<file path="src/rtl/shader_pkg.sv">
// Shared definitions for the shader sequencer: opcodes, FSM states and
// instruction field layout {op, mask, dest, srcA, srcB, imm}, MSB first.
package shader_pkg;

    typedef enum logic [2:0] {
        OP_ADD  = 3'b000,
        OP_MUL  = 3'b001,
        OP_AND  = 3'b010,
        OP_OR   = 3'b011,
        OP_NOP  = 3'b100,
        OP_LOOP = 3'b101,
        OP_RSV  = 3'b110,
        OP_HALT = 3'b111
    } opcode_e;

    typedef enum logic [1:0] {
        ST_IDLE = 2'd0,
        ST_RUN  = 2'd1,
        ST_DONE = 2'd2
    } seq_state_e;

    localparam int OP_W  = 3;
    localparam int IMM_W = 8;

    function automatic int instr_width(input int lanes, input int rw);
        return OP_W + lanes + 3 * rw + IMM_W;
    endfunction

    function automatic int op_lsb(input int lanes, input int rw);
        return lanes + 3 * rw + IMM_W;
    endfunction

    function automatic int mask_lsb(input int rw);
        return 3 * rw + IMM_W;
    endfunction

    function automatic int dest_lsb(input int rw);
        return 2 * rw + IMM_W;
    endfunction

    function automatic int srca_lsb(input int rw);
        return rw + IMM_W;
    endfunction

    function automatic int srcb_lsb();
        return IMM_W;
    endfunction

endpackage

</file>
<file path="src/rtl/shader_prog_mem.sv">
// Program store for the shader sequencer: synchronous write, asynchronous read.
// Contents are deliberately not reset.
module shader_prog_mem #(
    parameter int DEPTH = 16,
    parameter int IW    = 24,
    localparam int AW   = $clog2(DEPTH)
) (
    input  logic          clk,
    input  logic          we,
    input  logic [AW-1:0] waddr,
    input  logic [IW-1:0] wdata,
    input  logic [AW-1:0] raddr,
    output logic [IW-1:0] rdata
);

    logic [IW-1:0] mem_r [DEPTH];

    // Program write port
    always_ff @(posedge clk) begin
        if (we) begin
            mem_r[waddr] <= wdata;
        end
    end

    assign rdata = mem_r[raddr];

endmodule

</file>
<file path="src/rtl/shader_sequencer.sv">
// Shader instruction sequencer: fetches, decodes and issues ALU instructions
// with a valid/ready handshake. Define SHADER_SEQ_LOOP_EN to enable LOOP.
module shader_sequencer
    import shader_pkg::*;
#(
    parameter int LANES  = 4,
    parameter int NREGS  = 8,
    parameter int DEPTH  = 16,
    localparam int RW    = $clog2(NREGS),
    localparam int AW    = $clog2(DEPTH),
    localparam int IW    = instr_width(LANES, RW)
) (
    input  logic             clk,
    input  logic             rst,
    input  logic             start,
    input  logic             prog_we,
    input  logic [AW-1:0]    prog_addr,
    input  logic [IW-1:0]    prog_wdata,
    output logic             out_valid,
    input  logic             out_ready,
    output logic [1:0]       alu_op,
    output logic [LANES-1:0] lane_mask,
    output logic [RW-1:0]    dest,
    output logic [RW-1:0]    srcA,
    output logic [RW-1:0]    srcB,
    output logic [AW-1:0]    out_pc,
    output logic             busy,
    output logic             done
);

    localparam int OP_LSB   = op_lsb(LANES, RW);
    localparam int MASK_LSB = mask_lsb(RW);
    localparam int DEST_LSB = dest_lsb(RW);
    localparam int SRCA_LSB = srca_lsb(RW);
    localparam int SRCB_LSB = srcb_lsb();

    seq_state_e       state_r, state_nx_s;
    logic [AW-1:0]    pc_r, pc_inc_s;
    logic             launch_r;
    logic [IW-1:0]    instr_s;
    opcode_e          op_s;
    logic             start_ok_s, slot_free_s, fetch_en_s, mem_we_s;
    logic             busy_s, done_s;
    logic             unused_imm_s;

    logic             out_valid_r;
    logic [1:0]       alu_op_r;
    logic [LANES-1:0] lane_mask_r;
    logic [RW-1:0]    dest_r, srca_r, srcb_r;
    logic [AW-1:0]    out_pc_r;

`ifdef SHADER_SEQ_LOOP_EN
    logic             loop_act_r;
    logic [RW-1:0]    loop_cnt_r;
    logic [RW-1:0]    loop_req_s;
    logic [AW-1:0]    loop_tgt_s;

    assign loop_req_s = instr_s[DEST_LSB +: RW];
    assign loop_tgt_s = instr_s[AW-1:0];
`endif

    shader_prog_mem #(
        .DEPTH (DEPTH),
        .IW    (IW)
    ) u_prog_mem (
        .clk   (clk),
        .we    (mem_we_s),
        .waddr (prog_addr),
        .wdata (prog_wdata),
        .raddr (pc_r),
        .rdata (instr_s)
    );

    assign op_s         = opcode_e'(instr_s[OP_LSB +: OP_W]);
    assign unused_imm_s = ^instr_s[IMM_W-1:0];
    assign mem_we_s     = prog_we && (state_r != ST_RUN);
    assign start_ok_s   = start && (state_r != ST_RUN);
    assign pc_inc_s     = (pc_r == AW'(DEPTH - 1)) ? '0 : pc_r + AW'(1);
    // A HALT is only taken with a free slot, so a pending issue always drains first.
    assign slot_free_s  = !out_valid_r || out_ready;
    assign fetch_en_s   = (state_r == ST_RUN) && !launch_r && slot_free_s;

    // FSM state register
    always_ff @(posedge clk) begin
        if (rst) begin
            state_r <= ST_IDLE;
        end else begin
            state_r <= state_nx_s;
        end
    end

    // FSM next-state logic
    always_comb begin
        state_nx_s = state_r;
        case (state_r)
            ST_IDLE: begin
                if (start) state_nx_s = ST_RUN;
                else       state_nx_s = ST_IDLE;
            end
            ST_RUN: begin
                if (fetch_en_s && (op_s == OP_HALT)) state_nx_s = ST_DONE;
                else                                 state_nx_s = ST_RUN;
            end
            ST_DONE: begin
                if (start) state_nx_s = ST_RUN;
                else       state_nx_s = ST_DONE;
            end
            default: state_nx_s = ST_IDLE;
        endcase
    end

    // FSM status outputs
    always_comb begin
        busy_s = 1'b0;
        done_s = 1'b0;
        case (state_r)
            ST_RUN:  busy_s = 1'b1;
            ST_DONE: done_s = 1'b1;
            default: begin
                busy_s = 1'b0;
                done_s = 1'b0;
            end
        endcase
    end

    // Fetch, pc/loop update and registered decode of issued instructions
    always_ff @(posedge clk) begin
        if (rst) begin
            pc_r        <= '0;
            launch_r    <= 1'b0;
            out_valid_r <= 1'b0;
            alu_op_r    <= 2'b00;
            lane_mask_r <= '0;
            dest_r      <= '0;
            srca_r      <= '0;
            srcb_r      <= '0;
            out_pc_r    <= '0;
`ifdef SHADER_SEQ_LOOP_EN
            loop_act_r  <= 1'b0;
            loop_cnt_r  <= '0;
`endif
        end else if (start_ok_s) begin
            // One priming cycle after start so the first issue lands two cycles later.
            pc_r        <= '0;
            launch_r    <= 1'b1;
`ifdef SHADER_SEQ_LOOP_EN
            loop_act_r  <= 1'b0;
            loop_cnt_r  <= '0;
`endif
        end else begin
            launch_r <= 1'b0;
            if (fetch_en_s) begin
                case (op_s)
                    OP_ADD, OP_MUL, OP_AND, OP_OR: begin
                        out_valid_r <= 1'b1;
                        alu_op_r    <= instr_s[OP_LSB +: 2];
                        lane_mask_r <= instr_s[MASK_LSB +: LANES];
                        dest_r      <= instr_s[DEST_LSB +: RW];
                        srca_r      <= instr_s[SRCA_LSB +: RW];
                        srcb_r      <= instr_s[SRCB_LSB +: RW];
                        out_pc_r    <= pc_r;
                        pc_r        <= pc_inc_s;
                    end
                    OP_HALT: begin
                        out_valid_r <= 1'b0;
                    end
`ifdef SHADER_SEQ_LOOP_EN
                    OP_LOOP: begin
                        out_valid_r <= 1'b0;
                        if (!loop_act_r) begin
                            if (loop_req_s == '0) begin
                                pc_r <= pc_inc_s;
                            end else begin
                                loop_act_r <= 1'b1;
                                loop_cnt_r <= loop_req_s - RW'(1);
                                pc_r       <= loop_tgt_s;
                            end
                        end else if (loop_cnt_r != '0) begin
                            loop_cnt_r <= loop_cnt_r - RW'(1);
                            pc_r       <= loop_tgt_s;
                        end else begin
                            loop_act_r <= 1'b0;
                            pc_r       <= pc_inc_s;
                        end
                    end
`endif
                    default: begin
                        out_valid_r <= 1'b0;
                        pc_r        <= pc_inc_s;
                    end
                endcase
            end else if (out_valid_r && out_ready) begin
                out_valid_r <= 1'b0;
            end
        end
    end

    assign out_valid = out_valid_r;
    assign alu_op    = alu_op_r;
    assign lane_mask = lane_mask_r;
    assign dest      = dest_r;
    assign srcA      = srca_r;
    assign srcB      = srcb_r;
    assign out_pc    = out_pc_r;
    assign busy      = busy_s;
    assign done      = done_s;

endmodule

</file>
<file path="config.mk">
export PLATFORM = asap7
export DESIGN_NAME = shader_sequencer
export DESIGN_NICKNAME = d
export VERILOG_FILES = /design/src/rtl/shader_pkg.sv /design/src/rtl/shader_prog_mem.sv /design/src/rtl/shader_sequencer.sv
export SDC_FILE = /design/constraint.sdc
export NUM_CORES = 1
export LEC_CHECK = 0
export BUFFER_PORTS_ARGS = -buffer_cell BUFx2_ASAP7_75t_R
export CORE_UTILIZATION = 45
export CORNER = TC
export DETAILED_ROUTE_END_ITERATION = 6
export PLACE_DENSITY = 0.65
export SLEW_MARGIN = 20
export SYNTH_ARGS = -nofsm -noshare
export SYNTH_HDL_FRONTEND = slang
export SYNTH_SLANG_ARGS = --single-unit
</file>
<file path="constraint.sdc">
# times in ps, capacitances in fF
create_clock -name clk -period 420 [get_ports clk]
set_input_delay 63 -clock clk [delete_from_list [all_inputs] [get_ports clk]]
set_output_delay 63 -clock clk [all_outputs]
set_load 0.5 [all_outputs]
</file>
Yosys cells after proc, flatten, opt, wreduce, memory -nomap -nowiden
Memory sizes are Yosys's and may differ from the RTL's. A register that Yosys moved wholly into a read port is not among the register bits. Index checks and enable logic that the tools add are counted.

$mul: 0. Magnitude comparators: 0. Bitwise gates (word level): 2. Div/mod/pow operators: 0. Reduce and logical (&&, ||, !) cells: 17. Eq/ne operators: 8. Shift-type cells: 0. Add/subtract/negate cells: 1. Muxes and demuxes: 15.

Operators by type and width (count): 2-to-1 mux 4 bit (3); 2-to-1 mux 1 bit (9); equality test 3 x 2 -> 1 bit, second input constant (2); logical AND 1 bit (6); case mux 2 bit (3 select lines) (1); adder 4 x 1 -> 4 bit, second input constant (1); equality test 4 bit, second input constant (1); 2-to-1 mux 2 bit (2); AND reduction 2 bit (2); OR reduction 4 bit (1); equality test 3 x 1 -> 1 bit, second input constant (1); equality test 3 bit, second input constant (1); logical NOT 3 bit (1); AND reduction 3 bit (1); equality test 2 x 1 -> 1 bit, second input constant (1); equality test 2 bit, second input constant (1); logical NOT 1 bit (2); logical NOT 2 bit (1); != test 2 x 1 -> 1 bit, second input constant (1); inverter 1 bit (2); nonzero test 2 bit (1); OR reduction 2 bit (1); logical OR 1 bit (1).

Logic and storage cells: 54. Output and inout port bits: 22. Memories: 1. RAM bits: 384. Register bits after elaboration: 27. Latch bits: 0. ROM bits: 0.

Memory list: u_prog_mem.mem_r (words 16, bits a word 24, rd ports 1, clocked after memory_dff 1, wr ports 1, line shader_prog_mem.sv:16) `logic [IW-1:0] mem_r [DEPTH];`.

Logic depth before layout (Yosys ltp)
Gate-level depths: netlist of run 1.

Word-level depth: 6. Gate-level depth with buffers: 10.

By module
Synthesis of run 1 repeated with hierarchy kept, for this count alone.

Cell total of the unflattened synthesis: 2139. Area, all modules: 276.378 sq um.

By module, submodules not included: shader_prog_mem (area an instance 259.160 sq um, cells each 2008, times used 1); shader_sequencer (area an instance 17.219 sq um, cells each 131, times used 1).

Worst setup path before layout of run 1
OpenSTA, ideal clock, no wires.

Path type: register to register. Start: register (tool-made name). End: register dest_r[0] (netlist: dest[0]). Cell stages (with the launch flop): 10. Data arrival time: 300.5 ps. Slack: 99.4 ps. Clock period less this slack: 320.6 ps. Required time: 399.8 ps. Path buffers: 4. Cells stage by stage: DFFHQNx1 BUFx12f BUFx6f OA211x2 OA33x2 AO21x1 BUFx6f BUFx6f NAND2x1 AND3x2.

RTL lines: end signal: assignment (line shader_sequencer.sv:158) `dest_r <= instr_s[DEST_LSB +: RW];`; end: declaration (line shader_sequencer.sv:49) `logic [RW-1:0] dest_r, srca_r, srcb_r;`.

==> flow_metrics.py, run 1 <==
metrics = {
    "die": {
        "initial_utilization": 0.4592,
        "ioPinCount": 55,
        "row_count": 75,
        "die_h_um": 22.59,
        "coreArea_um2": 415.5,
        "die_x_um": 22.59,
        "dieArea_um2": 510.4,
    },
    "synth": {
        "syn_area_um2": 190.8,
        "yosys_warnings": 1,
        "post_synth.cell_area_avg_um2": 0.1240,
        "yosysTopAreaCell": "DFFHQNx1",
        "syn_nets": 1572,
        "yosysSeqAreaShare": 0.4386,
        "syn_inst": 1539,
        "yosysUniqueCellTypes": 24,
        "ys_seq_elements": 287,
        "yosys.area.top_type_share": 0.4386,
        "synth.area.top_cells": "DFFHQNx1 44%, AO21x1 12%, NOR2x1 12%",
    },
    "drt": {
        "vias_per_cell": 7.149,
        "dr_wl_m3_mm": 1.702,
        "ant_nets": 0,
        "wire_per_inst_um": 2.146,
        "drt_first_pass_iters": 4,
        "wl_mm": 3.667,
        "dr_total_vias": 12220,
        "drt_iter0_drc": 254,
        "drc_errors": 0,
        "wl_m4_um": 341,
        "wl_m2_mm": 1.531,
    },
    "critical_path": {
        "crit_path_end_kind": "flip-flop",
        "cp.required_ps": 509,
        "cp.arrival_ps": 485,
        "path_class": "flip-flop to flip-flop",
        "worstPathMaxFanout": 76,
        "start_kind": "flip-flop",
    },
    "final_layout": {
        "num-nets-final": 1568,
        "diodes": 0,
        "area_growth_pct": 5.119,
        "final_cell_mix": "285 x DFFHQNx1, 260 x NOR2x1, 260 x AO21x1",
        "final_area_um2": 200.6,
        "drive_above_1_share": 0.2097,
        "final_core_util": 0.4827,
        "final_common_cell": "DFFHQNx1",
        "finalNonFillerCells": 1709,
    },
    "grt": {
        "use_m2": 0.2095,
        "grt_usage": 0.08740,
        "top_usage_layer": "M2",
        "grt_pass1_vias": 10990,
        "globalRoutem4Util": 0.02871,
        "grt_pass1_wl_mm": 5.715,
        "m3_usage": 0.1706,
        "grt_max_degree": 77,
        "grt-ovfl-total": 0,
    },
    "timing": {
        "hold-worst-slack_ps": 9.629,
        "relSlewSlack": 0.4370,
        "fmax_ghz": 2.527,
        "fin_crit_ps": 395.7,
        "fin_ws_ps": 24.26,
        "tns_ps": 0,
        "max_slew.worst_pin.slew_ps": 180.2,
        "rsz0062_at_grt": "false",
        "maxSlewViolCount": 0,
        "hold_viol": 0,
        "finalSetupViolCount": 0,
        "fin_skew_ps": 8.090,
        "period_share": 0.9422,
    },
    "placement": {
        "post_dp_cell_area_um2": 191.7,
        "dp_cells": 1643,
        "dp_slack_ps": 44.05,
        "gp_congestion": 0.5373,
        "io_buffers": 46,
        "dp_hpwl_mm": 2.155,
    },
    "power": {
        "swShare": 0.2660,
        "power.density_nw_per_um2": 13400,
        "vdd_ir_drop_max_v": 0.003188,
        "p_clk_frac": 0.242,
        "switchingPower_mw": 0.7148,
        "p_int_mw": 1.973,
        "p_seq_frac": 0.508,
        "power.share.combinational": 0.250,
        "p_leak_nw": 163.4,
        "finalPower_mw": 2.688,
    },
    "cts": {
        "clkSlewWorstSetupHoldPaths_ps": 16,
        "cts_buffers": 36,
        "clock-sinks": 287,
        "h-tree-depth": 2,
        "clk_path_buf_depth": 3,
        "cts_tree": "built",
        "clk_latency_ps": 99,
        "clockRootBuffer": "BUFx4",
    },
    "min_path": {
        "hold_path.class": "input pin to flip-flop",
    },
    "run_status": {
        "status": "finished, final reports clean",
    },
    "flow_run": {
        "cap_violations": 0,
    },
}
[worst paths after layout]
kind	to	startpoint	depth (start not counted)	slack [ps]
max	srcA[0]	flip-flop	7	24
max reg2reg	srcA[0]	flip-flop	7	24
min	u_prog_mem.mem_r[1][21]	prog_wdata[21]	2	10
min reg2reg	srcB[1]	srcB[1]	2	66
[area by class of cell]
class                      count  area, um^2
tap                          150       4.374
fill                        2146       214.9
multi-input combinational    968       89.62
clock buffer                  59       8.369
inverter                     162       7.130
timing repair buffer          80       7.144
clock inverter                 3      0.2187
sequential                   287       83.73
[worst max-delay path: stages (launching register included)]
cell,delay (ps)
DFFHQNx3,93
BUFx6f,34
BUFx10,35
OA211x2,65
OR3x1,34
AND3x1,19
OR3x1,34
AND3x2,22
[per-layer routing]
| layer | part of all wire | vias to the layer above |
|---|---|---|
| M4 | 0.093 | 86 |
| M7 | 0 | - |
| M3 | 0.46 | 501 |
| M6 | 0 | 0 |
| M2 | 0.42 | 6588 |
| M1 | - | 5043 |
| M5 | 0.025 | 0 |
[synthesized netlist by cell type]
cell,count
OR2x2,1
OA33x2,4
BUFx2,96
OAI21x1,7
OA211x2,139
INVx1,161
OR4x1,1
AO22x1,1
OR3x1,70
BUFx3,11
DFFHQNx1,287
BUFx4f,3
NOR2x1,260
AND3x2,14
AO21x1,261
OA21x2,3
AND2x2,19
BUFx6f,9
BUFx12f,3
AND3x1,31
NAND2x1,150
AOI21x1,2
INVx3,1
AND4x1,5
[repair_timing]
| action | CTS | global route |
|---|---|---|
| hold buffers | 4 | 0 |
| gates resized for setup | 0 | 0 |
| setup buffers | 0 | 0 |
| hold endpoints to repair | 3 | 0 |
| endpoints found under the setup margin | 0 | 0 |
[power by group through the flow]
| stage | registers, mW | clock network, mW | logic, mW |
|---|---|---|---|
| after global routing | 1.38 | 0.688 | 0.712 |
| after CTS | 1.37 | 0.660 | 0.672 |
| after global placement | 1.39 | 0 | 0.661 |
| after floorplan | 1.38 | 0 | 0.625 |
| after detailed placement | 1.39 | 0 | 0.667 |
| final | 1.36 | 0.651 | 0.673 |
[logic make-up after synthesis]
family,share of synthesized area
simple gates,0.2541
buf+inv,0.09184
compound gates,0.2155
flops,0.4386
[sequential cells by signal (all words and copies together) (netlist names), named ones only]
signal,count
state_r,2
u_prog_mem.mem_r,256
alu_op,2
srcB,3
launch_r,1
out_valid,1
dest,3
srcA,3
pc_r,4
out_pc,4
lane_mask,4
(Power assumes the default switching activity.)
==> inputs of run 2 (changes only) <==
--- a/config.mk
+++ b/config.mk
@@ -6,10 +6,11 @@
 export NUM_CORES = 1
 export LEC_CHECK = 0
 export BUFFER_PORTS_ARGS = -buffer_cell BUFx2_ASAP7_75t_R
-export CORE_UTILIZATION = 45
+export CORE_UTILIZATION = 60
 export CORNER = TC
+export CTS_BUF_LIST = BUFx2_ASAP7_75t_R
 export DETAILED_ROUTE_END_ITERATION = 6
-export PLACE_DENSITY = 0.65
+export PLACE_DENSITY = 0.82
 export SLEW_MARGIN = 20
 export SYNTH_ARGS = -nofsm -noshare
 export SYNTH_HDL_FRONTEND = slang
==> run 2 against run 1 <==
Worst hold slack got worse by 1.3 ps. Worst setup slack got worse by 8.3 ps. Clock power is 33% lower. Total power down 8.6%. Core utilization is 14 points higher. Critical path depth did not move. Via count up 2.2%. Largest cell class unchanged. Clock-buffer cell count increased by 10.
==> flow_metrics.py, run 2 (synthesized netlist as in run 1, its figures left out) <==
metrics = {
    "grt": {
        "grt_max_degree": 81,
        "grt_pass1_vias": 10860,
        "grt_pass1_wl_mm": 5.385,
        "grt_usage": 0.1062,
        "grt-ovfl-total": 0,
    },
    "critical_path": {
        "cp.arrival_ps": 492,
        "path_class": "flip-flop to flip-flop",
        "max_stage_delay_ps": 71,
        "crit_chain": "BUFx10 > BUFx10 > OA211x2 > OR3x1 > AND3x1 > OR3x1 > AND3x2",
        "worstPathMaxFanout": 80,
        "start_kind": "flip-flop",
        "slowest_stage": "DFFHQNx3",
        "crit_path_end_kind": "flip-flop",
        "cp.required_ps": 508,
    },
    "timing": {
        "max_slew.worst_pin.slew_ps": 174.8,
        "tns_ps": 0,
        "fin_skew_ps": 10.15,
        "fin_crit_ps": 404.0,
        "hold_viol": 0,
        "maxSlewViolCount": 0,
        "period_share": 0.9620,
        "fmax_ghz": 2.475,
        "finalSetupViolCount": 0,
        "relSlewSlack": 0.4537,
        "rsz0062_at_grt": "false",
    },
    "final_layout": {
        "multi_input_comb_area_um2": 89.61,
        "final_cell_mix": "285 x DFFHQNx1, 261 x AO21x1, 260 x NOR2x1",
        "diodes": 0,
        "seq_area_um2": 83.73,
        "largest_register": "u_prog_mem.mem_r",
        "fill_cells": 1657,
        "largest_reg_flops": 256,
        "final_core_util": 0.6277,
        "num-nets-final": 1577,
        "final_common_cell": "DFFHQNx1",
        "drive_above_1_share": 0.2121,
        "area_growth_pct": 2.567,
    },
    "run_status": {
        "status": "finished, final reports clean",
    },
    "drt": {
        "drt_first_pass_iters": 4,
        "wl_m4_um": 391,
        "wire_per_inst_um": 2.054,
        "drt_iter0_drc": 309,
        "wl_mm": 3.481,
        "drc_errors": 0,
        "wl_m2_mm": 1.346,
        "ant_nets": 0,
        "dr_total_vias": 12490,
        "vias_per_cell": 7.366,
        "dr_wl_m3_mm": 1.666,
    },
    "die": {
        "initial_utilization": 0.6120,
        "row_count": 65,
        "dieArea_um2": 393.3,
        "ioPinCount": 55,
        "die_x_um": 19.83,
        "die_h_um": 19.83,
        "coreArea_um2": 311.8,
    },
    "cts": {
        "clock-sinks": 287,
        "clkSlewWorstSetupHoldPaths_ps": 27,
        "clk_latency_ps": 98,
        "cts_resized": 0,
        "cts_setup_buffers": 0,
        "clockRootBuffer": "BUFx2",
        "clk_path_buf_depth": 3,
        "cts_tree": "built",
        "cts_buffers": 48,
        "h-tree-depth": 2,
    },
    "power": {
        "power.density_nw_per_um2": 12560,
        "p_leak_nw": 154.2,
        "vdd_ir_drop_max_v": 0.003327,
    },
    "flow_run": {
        "cap_violations": 0,
    },
    "placement": {
        "gp_congestion": 0.5405,
        "dp_hpwl_mm": 1.990,
        "io_buffers": 46,
    },
    "min_path": {
        "hold_path.class": "input pin to flip-flop",
    },
}
## run 2: layer usage
metal | part of all wire | track usage | vias up
M7 | 0 | 0 | -
M2 | 0.39 | 0.2558 | 6646
M6 | 0.0017 | 0 | 0
M1 | - | - | 5058
M4 | 0.11 | 0.02551 | 75
M5 | 0.020 | 0.01804 | 5
M3 | 0.48 | 0.2162 | 701
## run 2: path summary, 6_finish.rpt
kind	from	to	slack (ps)	cells after the start
worst min register to register	srcB[2]	srcB[2]	66	2
worst max register to register	flip-flop	srcA[1]	16	7
worst min-delay path	prog_wdata[15]	u_prog_mem.mem_r[5][15]	8	2
worst max-delay path	flip-flop	srcA[1]	16	7
## run 2: area by class of cell
class / instances / share of cell area
inverter: 162 / 0.03643
multi-input combinational: 968 / 0.4578
clock buffer: 69 / 0.02570
sequential: 287 / 0.4278
clock inverter: 2 / 0.0005959
tap: 130 / 0.01937
timing repair buffer: 77 / 0.03226
## run 2: what timing repair did
item | CTS | global route
hold endpoints to repair | 3 | 42
endpoints found under the setup margin | 0 | 0
hold buffers | 4 | 7
## run 2: through the flow
step / total power, mW / cells / hold slack (ps) / area [um^2] / setup slack (ps)
6_report: 2.458 / 1695 / 8.318 / 195.7 / 15.97
5_1_grt: 2.537 / 1695 / 0.1626 / 195.7 / 34.30
4_1_cts: 2.457 / 1688 / 2.052 / 195.2 / 51.66
3_5_place_dp: 2.051 / 1613 / 66.31 / 189.8 / 56.99
3_3_place_gp: 2.040 / 1613 / 66.81 / 189.8 / 61.74
2_1_floorplan: 2.001 / 1539 / 57.71 / 190.8 / 99.37
## run 2: worst max-delay path: cells and delay by family, from the launching register on
family	cells	cell delay [ps]
simple gates	4	107
buf+inv	2	90
flops	1	71
compound gates	1	64
## run 2: report_power, final
part | total (mW) | leakage, nW | switching, mW | internal, mW
clock | 0.433 | 4.81 | 0.270 | 0.163
sequential | 1.35 | 65.9 | 0.171 | 1.18
combinational | 0.670 | 83.5 | 0.258 | 0.412
==> inputs of run 3 (changes only) <==
--- a/config.mk
+++ b/config.mk
@@ -6,11 +6,13 @@
 export NUM_CORES = 1
 export LEC_CHECK = 0
 export BUFFER_PORTS_ARGS = -buffer_cell BUFx2_ASAP7_75t_R
-export CORE_UTILIZATION = 60
+export CELL_PAD_IN_SITES_DETAIL_PLACEMENT = 0
+export CELL_PAD_IN_SITES_GLOBAL_PLACEMENT = 2
+export CORE_UTILIZATION = 42
 export CORNER = TC
 export CTS_BUF_LIST = BUFx2_ASAP7_75t_R
 export DETAILED_ROUTE_END_ITERATION = 6
-export PLACE_DENSITY = 0.82
+export PLACE_DENSITY = 0.85
 export SLEW_MARGIN = 20
 export SYNTH_ARGS = -nofsm -noshare
 export SYNTH_HDL_FRONTEND = slang
==> run 3 against run 2 <==
Cell area grew 2.3%. Largest power group unchanged. Critical path type unchanged. Worst hold slack improved by 9.3 ps. Maximum frequency up 1.7%. Sequential share of layout area decreased by 0.98 points. Largest cell class unchanged. Global-route usage shrank 2.0 points.
==> flow_metrics.py, run 3 (synthesized netlist as in run 1, its figures left out) <==
metrics = {
    "drt": {
        "dr_total_vias": 12480,
        "vias_per_cell": 7.073,
        "wl_m2_mm": 1.695,
        "drt_iter0_drc": 262,
        "drc_errors": 0,
        "dr_wl_m3_mm": 1.777,
        "wire_per_inst_um": 2.182,
        "ant_nets": 0,
        "wl_m4_um": 276,
        "wl_mm": 3.852,
        "drt_first_pass_iters": 4,
    },
    "critical_path": {
        "cp.arrival_ps": 496,
        "crit_chain": "BUFx6f > BUFx6f > OA211x2 > OR3x1 > AND3x1 > OR3x1 > AND3x2",
        "slowest_stage": "DFFHQNx3",
        "max_stage_delay_ps": 76,
        "crit_path_end_kind": "flip-flop",
        "worstPathMaxFanout": 72,
        "start_kind": "flip-flop",
        "ff2ff_path_depth": 7,
        "path_class": "flip-flop to flip-flop",
        "cp.required_ps": 518,
    },
    "timing": {
        "fin_skew_ps": 10.66,
        "maxSlewViolCount": 0,
        "rsz0062_at_grt": "false",
        "max_slew.worst_pin.slew_ps": 176.3,
        "fmax_ghz": 2.516,
        "period_share": 0.9462,
        "tns_ps": 0,
        "relSlewSlack": 0.4492,
        "finalSetupViolCount": 0,
        "hold_viol": 0,
        "fin_crit_ps": 397.4,
        "hold-worst-slack_ps": 17.66,
    },
    "die": {
        "ioPinCount": 55,
        "coreArea_um2": 448.1,
        "die_x_um": 23.32,
        "row_count": 78,
        "dieArea_um2": 543.6,
        "initial_utilization": 0.4259,
        "die_h_um": 23.32,
    },
    "final_layout": {
        "largest_register": "u_prog_mem.mem_r",
        "largest_reg_flops": 256,
        "drive_above_1_share": 0.2343,
        "fill_cells": 2407,
        "num-nets-final": 1605,
        "final_common_cell": "DFFHQNx1",
        "area_growth_pct": 4.974,
        "final_cell_mix": "285 x DFFHQNx1, 260 x NOR2x1, 260 x AO21x1",
        "seq_area_um2": 83.73,
        "finalNonFillerCells": 1765,
        "multi_input_comb_area_um2": 89.62,
        "diodes": 0,
        "final_area_um2": 200.3,
        "final_core_util": 0.4471,
    },
    "cts": {
        "h-tree-depth": 2,
        "cts_hold_buf": 23,
        "cts_tree": "built",
        "clockRootBuffer": "BUFx2",
        "cts_resized": 0,
        "clkSlewWorstSetupHoldPaths_ps": 25,
        "cts_buffers": 52,
        "clk_path_buf_depth": 3,
        "clock-sinks": 287,
        "cts_setup_buffers": 0,
        "clk_latency_ps": 105,
    },
    "flow_run": {
        "cap_violations": 0,
    },
    "power": {
        "vdd_ir_drop_max_v": 0.002813,
        "power.density_nw_per_um2": 12630,
        "p_leak_nw": 160.0,
    },
    "placement": {
        "dp_cells": 1649,
        "gp_congestion": 0.5400,
        "dp_hpwl_mm": 2.300,
        "post_dp_cell_area_um2": 191.9,
        "io_buffers": 46,
    },
    "run_status": {
        "status": "finished, final reports clean",
    },
    "grt": {
        "grt_pass1_vias": 11120,
        "grt_usage": 0.08623,
        "grt-ovfl-total": 0,
        "grt_pass1_wl_mm": 5.897,
        "grt_max_degree": 73,
    },
    "min_path": {
        "whs_path_depth": 3,
        "hold_path.class": "input pin to flip-flop",
    },
}
## run 3: final timing paths
check	startpoint	to	slack (ps)
worst max-delay path	flip-flop	srcA[1]	23
worst min-delay path	prog_wdata[18]	u_prog_mem.mem_r[0][18]	18
worst min register to register	srcB[0]	srcB[0]	66
worst max register to register	flip-flop	srcA[1]	23
## run 3: final cells by class
| class | instances | share of cell area |
|---|---|---|
| multi-input combinational | 968 | 0.4474 |
| sequential | 287 | 0.4180 |
| timing repair buffer | 101 | 0.04331 |
| inverter | 162 | 0.03559 |
| clock buffer | 88 | 0.03203 |
| tap | 156 | 0.02271 |
| clock inverter | 3 | 0.0009462 |
## run 3: report_power, final
group          switching [mW]  leakage, nW  internal (mW)
logic                   0.261         87.9          0.416
clock network           0.292         6.18          0.207
registers               0.169         65.9           1.18
total                   0.722          160           1.81
## run 3: routing by layer
layer	up-vias	part of all wire	global-route usage
M1	5130	-	-
M2	6790	0.44	0.2094
M3	460	0.46	0.1683
M4	104	0.072	0.02215
M5	0	0.027	0.02171
M6	0	0	0
M7	-	0	0
## run 3: critical path: cells and delay by family, from the launching register on
kind	cells	cell delay (ps)
AOI/OAI and AO/OA	1	65
buffers and inverters	2	79
DFF	1	76
and+or+nand+nor	4	113
## run 3: per-stage QoR
step | setup WS (ps) | total power, mW
floorplan | 99.37 | 2.001
global placement | 51.00 | 2.051
detailed placement | 47.90 | 2.056
CTS | 44.47 | 2.541
global route | 10.12 | 2.628
finish | 22.59 | 2.529
